$ cat src/rtl/instr_sequencer.sv
// Fetch/decode/execute sequencer: owns pc, IR, flags and the retired counter.
// Latency 3 cycles per instruction plus one per imem_ack wait cycle; fetch waits indefinitely for ack.
module instr_sequencer #(
    parameter int PC_W  = 8,
    parameter int LIT_W = 8,
    parameter int CNT_W = 16
) (
    input  logic               clk,
    input  logic               rst_n,
    input  logic               run,
    output logic               imem_req,
    output logic [PC_W-1:0]    imem_addr,
    input  logic               imem_ack,
    input  logic [6+LIT_W:0]   imem_rdata,
    output logic [6:0]         opcode,
    output logic [LIT_W-1:0]   literal,
    output logic               exec_en,
    input  logic               is_jump,
    input  logic [3:0]         jump_cond,
    input  logic               flags_write,
    input  logic [3:0]         alu_flags,
    output logic [3:0]         flags,
    output logic [PC_W-1:0]    pc,
    output logic               halted,
    output logic               busy,
    output logic [CNT_W-1:0]   retired
);

    localparam logic [6:0] HALT_OP = 7'h7F;

    typedef enum logic [2:0] {IDLE, FETCH, DECODE, EXEC, HALT} state_t;

    state_t              state;
    logic [6+LIT_W:0]    ir;
    logic [PC_W-1:0]     jump_target;
    logic                cond_ok;

    assign opcode    = ir[6+LIT_W:LIT_W];
    assign literal   = ir[LIT_W-1:0];
    assign imem_addr = pc;

    generate
        if (PC_W > LIT_W) begin : g_ext
            assign jump_target = {{(PC_W-LIT_W){1'b0}}, literal};
        end else begin : g_trunc
            assign jump_target = literal[PC_W-1:0];
        end
    endgenerate

    // Conditions see the flags register as it was before this EXEC's write.
    always_comb begin
        cond_ok = 1'b0;
        case (jump_cond)
            4'b1111: cond_ok = 1'b1;
            4'b0001: cond_ok = flags[3];
            4'b0010: cond_ok = !flags[3];
            4'b0011: cond_ok = !flags[3] && !flags[2];
            4'b0100: cond_ok = flags[2];
            4'b0101: cond_ok = !flags[2];
            4'b0110: cond_ok = flags[3] || flags[2];
            4'b0111: cond_ok = flags[1];
            4'b1000: cond_ok = flags[0];
            default: cond_ok = 1'b0;
        endcase
    end

    always_ff @(posedge clk or negedge rst_n) begin
        if (!rst_n) begin
            state    <= IDLE;
            pc       <= '0;
            ir       <= '0;
            flags    <= '0;
            retired  <= '0;
            imem_req <= 1'b0;
            exec_en  <= 1'b0;
            halted   <= 1'b0;
            busy     <= 1'b0;
        end else begin
            exec_en <= 1'b0;
            case (state)
                IDLE: begin
                    if (run) begin
                        state    <= FETCH;
                        imem_req <= 1'b1;
                        busy     <= 1'b1;
                    end
                end
                FETCH: begin
                    if (imem_ack) begin
                        ir       <= imem_rdata;
                        imem_req <= 1'b0;
                        state    <= DECODE;
                    end
                end
                DECODE: begin
                    state   <= EXEC;
                    exec_en <= 1'b1;
                end
                EXEC: begin
                    if (flags_write) begin
                        flags <= alu_flags;
                    end
                    if (retired != {CNT_W{1'b1}}) begin
                        retired <= retired + 1'b1;
                    end
                    if (opcode == HALT_OP) begin
                        state  <= HALT;
                        halted <= 1'b1;
                        busy   <= 1'b0;
                    end else begin
                        if (is_jump && cond_ok) begin
                            pc <= jump_target;
                        end else begin
                            pc <= pc + 1'b1;
                        end
                        state    <= FETCH;
                        imem_req <= 1'b1;
                    end
                end
                HALT: begin
                    if (run) begin
                        pc       <= '0;
                        flags    <= '0;
                        halted   <= 1'b0;
                        busy     <= 1'b1;
                        imem_req <= 1'b1;
                        state    <= FETCH;
                    end
                end
                default: begin
                    state <= IDLE;
                end
            endcase
        end
    end

endmodule

$ cat config.mk
export PLATFORM = ihp-sg13g2
export DESIGN_NAME = instr_sequencer
export DESIGN_NICKNAME = d
export VERILOG_FILES = /design/src/rtl/instr_sequencer.sv
export SDC_FILE = /design/constraint.sdc
export NUM_CORES = 1
export LEC_CHECK = 0
export ABC_AREA = 1
export BUFFER_PORTS_ARGS = -buffer_cell sg13g2_buf_2
export CORE_ASPECT_RATIO = 1.75
export CORE_MARGIN = 20
export CORE_UTILIZATION = 50
export CTS_CLUSTER_DIAMETER = 40
export DETAILED_ROUTE_END_ITERATION = 8
export PLACE_DENSITY = 0.78
export SYNTH_ARGS = -nofsm -noshare
export SYNTH_HDL_FRONTEND = slang
export SYNTH_SLANG_ARGS = --single-unit
$ cat constraint.sdc
create_clock -name clk -period 3 [get_ports clk]
set_clock_uncertainty 0.15 [all_clocks]
set_input_delay 0.3 -clock clk [delete_from_list [all_inputs] [get_ports clk]]
set_output_delay 0.3 -clock clk [all_outputs]
set_load 0.01 [all_outputs]
==> results of run 1 <==
area by class of cell:
class                           count  area share, %
Clock buffer                        9           2.36
Timing Repair Buffer              102           16.1
Clock inverter                      6          0.590
Multi-Input combinational cell    185           32.2
Inverter                           44           4.43
Sequential cell                    50           44.3
placed cells by master, fill, tap and decap left out, drive strengths merged:
cell,netlist,routed
a21oi,22,22
a22oi,1,1
and4,1,1
buf,15,111
dfrbpq,50,50
inv,44,50
mux2,8,8
nand2,40,40
nand2b,1,1
nand3,35,35
nand3b,2,2
nand4,5,5
nor2,11,11
nor2b,6,6
nor3,6,6
nor4,1,1
o21ai,33,33
xnor2,9,9
xor2,4,4
metal layers:
layer,vias up,part of all wire (%),global-route usage (%)
Metal4,0,2.1,0
Metal1,1205,-,-
Metal5,-,0,0
Metal3,46,39,9.37
Metal2,992,59,21.0
worst register-to-register path, stage by stage, from the launching register on:
cell	delay [ps]
dfrbpq_1	230
nand2_2	100
nor3_2	180
nand4_1	260
nor3_2	210
nand4_1	250
nor3_2	150
nand3_1	290
buf_1	200
nand3_1	70
nand2_1	70
report_power, final:
| group | switching [uW] | total, uW | internal (uW) |
|---|---|---|---|
| sequential | 112 | 1310 | 1200 |
| clock | 143 | 260 | 117 |
| combinational | 350 | 632 | 282 |
| total | 606 | 2200 | 1600 |
cells by family (layout without fill, tap and decap cells):
| group | after synthesis | after routing | share of synthesized area [%] |
|---|---|---|---|
| compound gates | 56 | 56 | 11.0 |
| buf+inv | 59 | 161 | 8.33 |
| xor+xnor | 13 | 13 | 4.09 |
| simple gates | 108 | 108 | 20.4 |
| mux | 8 | 8 | 3.14 |
| flops | 50 | 50 | 53.0 |
sequential cells by signal, summed over array words and instances (netlist names), 3 cells and up:
| register | cells |
|---|---|
| ir | 15 |
| imem_addr | 8 |
| flags | 4 |
| retired | 16 |
| state | 3 |
metrics by stage:
stage / cell area [sq um] / total power (uW) / util, % / instances / hold slack [ps]
final: 5530 / 2200 / 63.1 / 396 / 79.7
after global routing: 5530 / 2320 / 63.1 / 396 / 56.2
after CTS: 5530 / 2220 / 63.1 / 396 / 68.6
after detailed placement: 5370 / 1960 / 61.2 / 381 / 140
after global placement: 5370 / 1940 / 61.2 / 381 / 132
after floorplan: 4620 / 1670 / - / 294 / 116
path summary, 6_finish.rpt:
check	cells past startpoint	slack (ps)	to	from
setup reg to reg	10	730	retired[4]$_DFFE_PN0P_	retired[0]$_DFFE_PN0P_
setup / recovery	10	730	retired[4]$_DFFE_PN0P_	retired[0]$_DFFE_PN0P_
max in group asynchronous	4	1810	busy$_DFFE_PN0P_	rst_n
min in group asynchronous	1	140	imem_addr[5]$_DFFE_PN0P_	rst_n
hold / removal	3	80	ir[5]$_DFFE_PN0P_	imem_rdata[5]
hold reg to reg	2	150	busy$_DFFE_PN0P_	busy$_DFFE_PN0P_
==> metrics.yaml, run 1 <==
synthesis:
  ys_warn_count: 1
  syn_area_sq_mm: 0.00462
  synth_top_area_share_pct: 53.0
  synth.distinct_cells: 24
  synth_nets: 323
  synth.avg_cell_area_sq_um: 15.7
  ys.flop_type: "dfrbpq_1"
  synthTopCellsByArea: "dfrbpq_1 (53%), nand3_1 (6.9%), o21ai_1 (6.5%)"
  synth.most_common_cell: "dfrbpq_1"
  syn_inst: 294
  ys_seq_area_share_pct: 53.0
  synth_top_cell_by_area: "dfrbpq_1"
  ys_top_cells_by_count: "dfrbpq_1 (50), inv_1 (43), nand2_1 (38)"
  ys_ff_latch: 50
floorplanning:
  die_area_sq_mm: 0.0188
  die_x_microns: 113
  design.core.area_sq_mm: 0.00877
  row_count: 32
  taps: 0
  start_util_pct: 52.7
  chipHeight_microns: 167
  ios: 84
sta:
  finalHoldViolations: 0
  min_period_over_period_pct: 75.5
  slew_viol_final: 0
  worstMarginPinSlew_ps: 285
  setup_ws_ps: 734
  fanout_violations: 0
  tns_ps: 0
  finalSetupViolations: 0
  rsz0062_at_grt: "no"
  max_clock_freq_mhz: 441
  timing.final.crit_period_ps: 2270
  max_slew_margin_pct: 88.6
place:
  routabilityCongestion: 0.562
  preCtsSetupSlack_ps: 760
  port-buffer-count: 83
  dp_hpwl_microns: 7770
route:
  wl_microns: 9600
  via_per_inst: 5.66
  wl_metal4_microns: 198
  antenna_left: 0
  drc: 0
  metal2Wirelength_microns: 5680
  routed-wl-metal3_microns: 3720
  routedWlPerCell_microns: 24.2
  drtIter0Drc: 124
  drt_pass1_iterations: 4
  vias: 2243
global_route:
  grt_pass1_vias: 2176
  grt_pass1_wl_microns: 14800
  track_usage_pct: 7.26
  antenna_found_initial: 0
  grt_max_degree: 9
  grt-ovfl-total: 0
layout:
  drive_above_1_share_pct: 24.7
  fillerInstances: 486
  area_growth_pct: 19.8
  multi_input_area_sq_mm: 0.00178
  layout.nets: 421
  antenna-diode-count: 0
  regArea_sq_mm: 0.00245
critical_path:
  end_kind: "flop"
  worstPathRequired_ps: 2960
  critPathKind: "reg2reg"
  worstPathArrival_ps: 2230
  slowest_stage: "nand3_1"
  crit_top_cell: "nor3_2"
  crit_chain: "nand2_2 -> nor3_2 -> nand4_1 -> nor3_2 -> nand4_1 -> nor3_2 -> nand3_1 -> buf_1 -> nand3_1 -> nand2_1"
  cp-start-kind: "flop"
  cp_max_fo: 8
  crit_buf_inv: 1
  critical_path.top_delay_family: "simple AND/OR/NAND/NOR gates"
  critical-path-max-stage-delay_ps: 290
clocking:
  postCtsSetupRepairBufs: 0
  clk_pin_slew_ps: 50
  clock_latency_ps: 230
  cts_max_path_buffers: 2
  cts_hold_buf: 0
  cts_tree: "built"
  cts_buffers: 9
  cts_root_buf: "buf_4"
  h-tree-depth: 3
  cts.sinks: 50
  cts_resized: 0
status:
  outcome: "finished, final reports clean"
power_and_ir_drop:
  power_density_mw_per_mm2: 398
  irDropWorstVdd_v: 0.00319
  p_leak_uw: 0.228
run:
  maxCapViolations: 0
min_path:
  hp-class: "in2reg"
(Power assumes the default switching activity.)
==> run 2: changes to the inputs <==
- CORE_UTILIZATION: 50 -> 47
- PLACE_DENSITY: 0.78 -> 0.77
- clock period: 3 -> 1.9 ns (I/O delays scaled with it)
==> metrics.yaml, run 2 (synthesis results as in run 1) <==
global_route:
  grt_pass1_wl_microns: 15400  # was 14800 microns
  grt_pass1_vias: 2338  # was 2176
  antenna_found_initial: 0  # unchanged
  use_metal2_pct: 19.9  # was 21.0%
  track_usage_pct: 7.30  # was 7.26%
  use_metal4_pct: 0.217  # was 0%
  gr-max-usage-layer: "Metal2"  # unchanged
  metal3_usage_pct: 10.1  # was 9.37%
  grt_max_degree: 9  # unchanged
  grt-ovfl-total: 0  # unchanged
layout:
  layout_commonest_cell: "buf_2"  # unchanged
  drive_above_1_share_pct: 24.3  # was 24.7%
  area_growth_pct: 28.8  # was 19.8%
  layout.nets: 448  # was 421
  final_cell_mix: "buf_2 (86), dfrbpq_1 (50), inv_1 (49), nand2_1 (38), nand3_1 (35)"  # was buf_2 (83), dfrbpq_1 (50), inv_1 (49), nand2_1 (38), nand3_1 (35)
  antenna-diode-count: 0  # unchanged
  regArea_sq_mm: 0.00245  # unchanged
  top_register: "retired"  # unchanged
  largest_reg_flops: 16  # unchanged
  multi_input_area_sq_mm: 0.00178  # unchanged
  fillerInstances: 464  # was 486
route:
  drc: 0  # unchanged
  routed-wl-metal3_microns: 3990  # was 3720 microns
  vias: 2348  # was 2243
  antenna_left: 0  # unchanged
  routedWlPerCell_microns: 24.1  # was 24.2 microns
  wl_metal4_microns: 280  # was 198 microns
  metal2Wirelength_microns: 5910  # was 5680 microns
  drtIter0Drc: 152  # was 124
  wl_microns: 10200  # was 9600 microns
  via_per_inst: 5.55  # was 5.66
  drt_pass1_iterations: 4  # unchanged
floorplanning:
  die_area_sq_mm: 0.0197  # was 0.0188 sq mm
  chipHeight_microns: 171  # was 167 microns
  design.core.area_sq_mm: 0.00928  # was 0.00877 sq mm
  ios: 84  # unchanged
  taps: 0  # unchanged
  row_count: 33  # was 32
  start_util_pct: 49.8  # was 52.7%
  die_x_microns: 115  # was 113 microns
clocking:
  cts.sinks: 50  # unchanged
  cts_max_path_buffers: 2  # unchanged
  cts_buffers: 9  # unchanged
  cts_resized: 0  # unchanged
  clk_pin_slew_ps: 50  # about the same
  cts_root_buf: "buf_4"  # unchanged
  h-tree-depth: 3  # unchanged
  cts_tree: "built"  # unchanged
  clock_latency_ps: 240  # was 230 ps
power_and_ir_drop:
  p_sw_share_pct: 27.4  # was 27.5%
  power_frac_clock_pct: 11.7  # was 11.8%
  power_uw: 3540  # was 2200 uW
  p_int_uw: 2570  # was 1600 uW
  p_sw_uw: 970  # was 606 uW
  pwr-share-comb_pct: 29.7  # was 28.7%
  power_density_mw_per_mm2: 595  # was 398 mW/mm^2
  irDropWorstVdd_v: 0.00892  # was 0.00319 V
  p_leak_uw: 0.247  # was 0.228 uW
  power_frac_seq_pct: 58.6  # was 59.5%
min_path:
  hp-class: "in2async"  # was in2reg
sta:
  timing.final.crit_period_ps: 1740  # was 2270 ps
  min_period_over_period_pct: 91.5  # was 75.5%
  slew_viol_final: 0  # unchanged
  finalSetupViolations: 0  # unchanged
  finalHoldViolations: 0  # unchanged
  worstMarginPinSlew_ps: 356  # was 285 ps
  fanout_violations: 0  # unchanged
  max_clock_freq_mhz: 575  # was 441 MHz
  tns_ps: 0  # unchanged
  max_slew_margin_pct: 85.8  # was 88.6%
critical_path:
  cp-start-kind: "flop"  # unchanged
  end_kind: "flop"  # unchanged
  cp_max_fo: 6  # was 8
  critPathKind: "reg2reg"  # unchanged
  startpoint: "retired[0]$_DFFE_PN0P_"  # unchanged
  worstReg2RegStart: "retired[0]$_DFFE_PN0P_"  # unchanged
  worstPathRequired_ps: 1870  # was 2960 ps
  worstPathArrival_ps: 1710  # was 2230 ps
place:
  port-buffer-count: 83  # unchanged
  routabilityCongestion: 0.560  # was 0.562
  dp_hpwl_microns: 7840  # was 7770 microns
run:
  maxCapViolations: 0  # unchanged
status:
  outcome: "finished, final reports clean"  # unchanged
==> run 2: changes by cell type in the layout (fill, tap and decap cells not counted) <==
cell and delta:
buf_2 +3, buf_1 +2, buf_8 +2, dlygate4sd3_1 +20
==> run 2: stage by stage <==
step                      utilization, %  instance area [sq um]  worst slack [ps]  hold WS [ps]  instances
final                               64.1                   5950               162          35.4        423
after global routing                64.1                   5950             -1.46          17.2        423
after CTS                           63.8                   5920               105          29.4        420
after detailed placement            58.5                   5430               126           138        385
after global placement              58.5                   5430               216           133        385
after floorplan                        -                   4620              85.5           116        294
==> run 2: layout make-up <==
type	count	share of cell area (%)
Sequential cell	50	41.2
Multi-Input combinational cell	185	30.0
Timing Repair Buffer	129	22.0
Inverter	44	4.12
Clock buffer	9	2.20
Clock inverter	6	0.549
==> run 2: repair_timing <==
action | 4_1_cts | 5_1_grt
hold buffers | 20 | 0
setup buffers | 0 | 3
setup endpoints to repair | 0 | 9
endpoints found under the hold margin | 20 | 0
==> run 2: final timing paths <==
kind,end,slack (ps),cells past startpoint
min,ir[1]$_DFFE_PN0P_,40,1
max in group asynchronous,retired[4]$_DFFE_PN0P_,1010,3
min reg2reg,exec_en$_DFF_PN0_,160,1
max,retired[13]$_DFFE_PN0P_,160,12
max reg2reg,retired[13]$_DFFE_PN0P_,160,12
min in group clk,flags[1]$_DFFE_PN0P_,40,3
==> run 2: layer usage <==
layer   up-vias  part of all wire (%)
Metal5        -                     0
Metal1     1262                     -
Metal4        0                   2.8
Metal2     1025                    58
Metal3       61                    39
==> run 2: critical path, stage by stage (launching register included) <==
cell and delay (ps):
dfrbpq_1 240, nand2_2 90, nor3_2 90, nand4_1 160
nor3_2 110, nand4_1 120, buf_2 120, nor2_1 90
nand3_1 130, nand2_2 80, buf_2 120, nand3_1 70
nand2_1 40
==> run 2: power by group through the flow <==
| stage | Sequential, uW | Combinational [uW] | Clock, uW |
|---|---|---|---|
| floorplan | 2110 | 527 | 0 |
| global placement | 2080 | 1000 | 0 |
| detailed placement | 2090 | 1020 | 0 |
| CTS | 2070 | 1050 | 426 |
| global route | 2100 | 1160 | 471 |
| finish | 2070 | 1050 | 416 |
==> run 3: changes to the inputs <==
--- a/config.mk
+++ b/config.mk
@@ -7,11 +7,11 @@
 export LEC_CHECK = 0
 export ABC_AREA = 1
-export BUFFER_PORTS_ARGS = -buffer_cell sg13g2_buf_2
 export CORE_ASPECT_RATIO = 1.75
 export CORE_MARGIN = 20
-export CORE_UTILIZATION = 47
+export CORE_UTILIZATION = 50
 export CTS_CLUSTER_DIAMETER = 40
 export DETAILED_ROUTE_END_ITERATION = 8
-export PLACE_DENSITY = 0.77
+export DONT_BUFFER_PORTS = 1
+export PLACE_DENSITY = 0.7
 export SYNTH_ARGS = -nofsm -noshare
 export SYNTH_HDL_FRONTEND = slang
==> constraint.sdc (replaced) <==
create_clock -name clk -period 1.9 [get_ports clk]
set_clock_uncertainty 0.15 [all_clocks]
set_input_delay 0.095 -clock clk [delete_from_list [all_inputs] [get_ports clk]]
set_output_delay 0.095 -clock clk [all_outputs]
set_load 0.01 [all_outputs]
==> metrics.yaml, run 3 (synthesis results as in run 1) <==
clocking:
  cts.sinks: 50  # unchanged
  cts_tree: "built"  # unchanged
  cts_root_buf: "buf_4"  # unchanged
  clock_latency_ps: 230  # was 240 ps
  cts_buffers: 9  # unchanged
  clk_pin_slew_ps: 50  # about the same
  cts_max_path_buffers: 2  # unchanged
  h-tree-depth: 3  # unchanged
place:
  post_dp_cell_area_sq_mm: 0.00463  # was 0.00543 sq mm
  routabilityCongestion: 0.541  # was 0.560
  port-buffer-count: 0  # was 83
  dp_hpwl_microns: 7070  # was 7840 microns
  preCtsSetupSlack_ps: 68.9  # was 126 ps
status:
  outcome: "finished, final reports clean"  # unchanged
run:
  maxCapViolations: 0  # unchanged
global_route:
  grt_max_degree: 51  # was 9
  antenna_found_initial: 0  # unchanged
  grt_pass1_wl_microns: 14700  # was 15400 microns
  track_usage_pct: 7.20  # was 7.30%
  grt-ovfl-total: 0  # unchanged
  grt_pass1_vias: 2034  # was 2338
sta:
  max_slew_margin_pct: 88.7  # was 85.8%
  slew_viol_final: 0  # unchanged
  fin_hold_ws_ps: 63.2  # was 35.4 ps
  worstMarginPinSlew_ps: 284  # was 356 ps
  fanout_violations: 0  # unchanged
  rsz0062_at_grt: "yes"
  finalHoldViolations: 0  # unchanged
  tns_ps: 0  # unchanged
  finalSetupViolations: 0  # unchanged
  max_clock_freq_mhz: 562  # was 575 MHz
  timing.final.crit_period_ps: 1780  # was 1740 ps
  setup_ws_ps: 120  # was 162 ps
  min_period_over_period_pct: 93.7  # was 91.5%
floorplanning:
  taps: 0  # unchanged
  design.core.area_sq_mm: 0.00877  # was 0.00928 sq mm
  ios: 84  # unchanged
  die_x_microns: 113  # was 115 microns
  chipHeight_microns: 167  # was 171 microns
  row_count: 32  # was 33
  start_util_pct: 52.7  # was 49.8%
  die_area_sq_mm: 0.0188  # was 0.0197 sq mm
critical_path:
  rrSetupSlack_ps: 120  # was 160 ps
  worstPathRequired_ps: 1860  # was 1870 ps
  cp_max_fo: 5  # was 6
  worstPathArrival_ps: 1740  # was 1710 ps
  end_kind: "flop"  # unchanged
  critPathKind: "reg2reg"  # unchanged
  cp-start-kind: "flop"  # unchanged
layout:
  drive_above_1_share_pct: 5.68  # was 24.3%
  fillerInstances: 443  # was 464
  antenna-diode-count: 0  # unchanged
  area_growth_pct: 15.2  # was 28.8%
  layout.nets: 377  # was 448
  top_register: "retired"  # unchanged
  largest_reg_flops: 16  # unchanged
  fin_area_sq_mm: 0.00532  # was 0.00595 sq mm
  final_cell_mix: "inv_1 (49), dfrbpq_1 (49), nand2_1 (38), nand3_1 (35), o21ai_1 (33)"  # was buf_2 (86), dfrbpq_1 (50), inv_1 (49), nand2_1 (38), nand3_1 (35)
route:
  drt_pass1_iterations: 4  # unchanged
  drc: 0  # unchanged
  wl_microns: 9860  # was 10200 microns
  antenna_left: 0  # unchanged
  via_per_inst: 6.36  # was 5.55
  vias: 2237  # was 2348
  routedWlPerCell_microns: 28.0  # was 24.1 microns
  drtIter0Drc: 106  # was 152
power_and_ir_drop:
  irDropWorstVdd_v: 0.00589  # was 0.00892 V
  power_uw: 3350  # was 3540 uW
  power_density_mw_per_mm2: 629  # was 595 mW/mm^2
  p_leak_uw: 0.248  # was 0.247 uW
min_path:
  hp-class: "in2reg"  # was in2async
==> run 3: cell types whose count changed in the layout (fill, tap and decap cells not counted), sizes merged <==
cell | before | now
buf | 118 | 41
dlygate4sd3 | 20 | 26
==> run 3: where the power goes <==
group / total (uW) / internal [uW] / switching, uW
sequential: 2190 / 1900 / 291
clock: 423 / 184 / 239
combinational: 735 / 338 / 397
==> run 3: timing repair <==
| item | 4_1_cts | 5_1_grt |
|---|---|---|
| resized for setup | 0 | 3 |
| hold buffers | 26 | 0 |
| setup buffers | 0 | 4 |
| endpoints found under the setup margin | 0 | 13 |
| endpoints found under the hold margin | 74 | 0 |
==> run 3: critical path, stage by stage, from the launching register on <==
cell and delay, ps:
dfrbpq_1 200, nand2_2 70, nor3_2 110, nand4_1 180
nor3_2 140, nand4_1 160, buf_2 130, nor3_2 110
nand3_1 160, buf_1 150, nand3_1 60, nand2_1 60
==> run 3: per-stage QoR <==
stage / util (%) / cells
2_1_floorplan: - / 294
3_3_place_gp: 52.9 / 298
3_5_place_dp: 52.9 / 298
4_1_cts: 59.6 / 339
5_1_grt: 60.7 / 352
6_report: 60.7 / 352
==> run 3: routing by layer <==
layer / global-route usage (%) / up-vias / routed length [microns]
Metal1: - / 1114 / -
Metal3: 9.02 / 93 / 3660
Metal2: 21.2 / 1023 / 5830
Metal4: 0 / 7 / 345
Metal5: 0 / - / 17
==> run 3: layout make-up <==
class | instances | area [sq um] | area share, %
sequential | 50 | 2450 | 46.1
clock buffer | 9 | 131 | 2.45
multi-input combinational | 185 | 1780 | 33.5
inverter | 44 | 245 | 4.60
timing repair buffer | 58 | 679 | 12.8
clock inverter | 6 | 32.7 | 0.614
==> run 3: final timing paths <==
check / endpoint / depth (start not counted) / from
setup / recovery: retired[11]$_DFFE_PN0P_ / 11 / retired[0]$_DFFE_PN0P_
max in group asynchronous: flags[0]$_DFFE_PN0P_ / 4 / rst_n
setup reg to reg: retired[11]$_DFFE_PN0P_ / 11 / retired[0]$_DFFE_PN0P_
min in group asynchronous: retired[5]$_DFFE_PN0P_ / 2 / rst_n
hold / removal: imem_addr[0]$_DFFE_PN0P_ / 5 / is_jump
hold reg to reg: exec_en$_DFF_PN0_ / 1 / state[0]$_DFFE_PN0P_
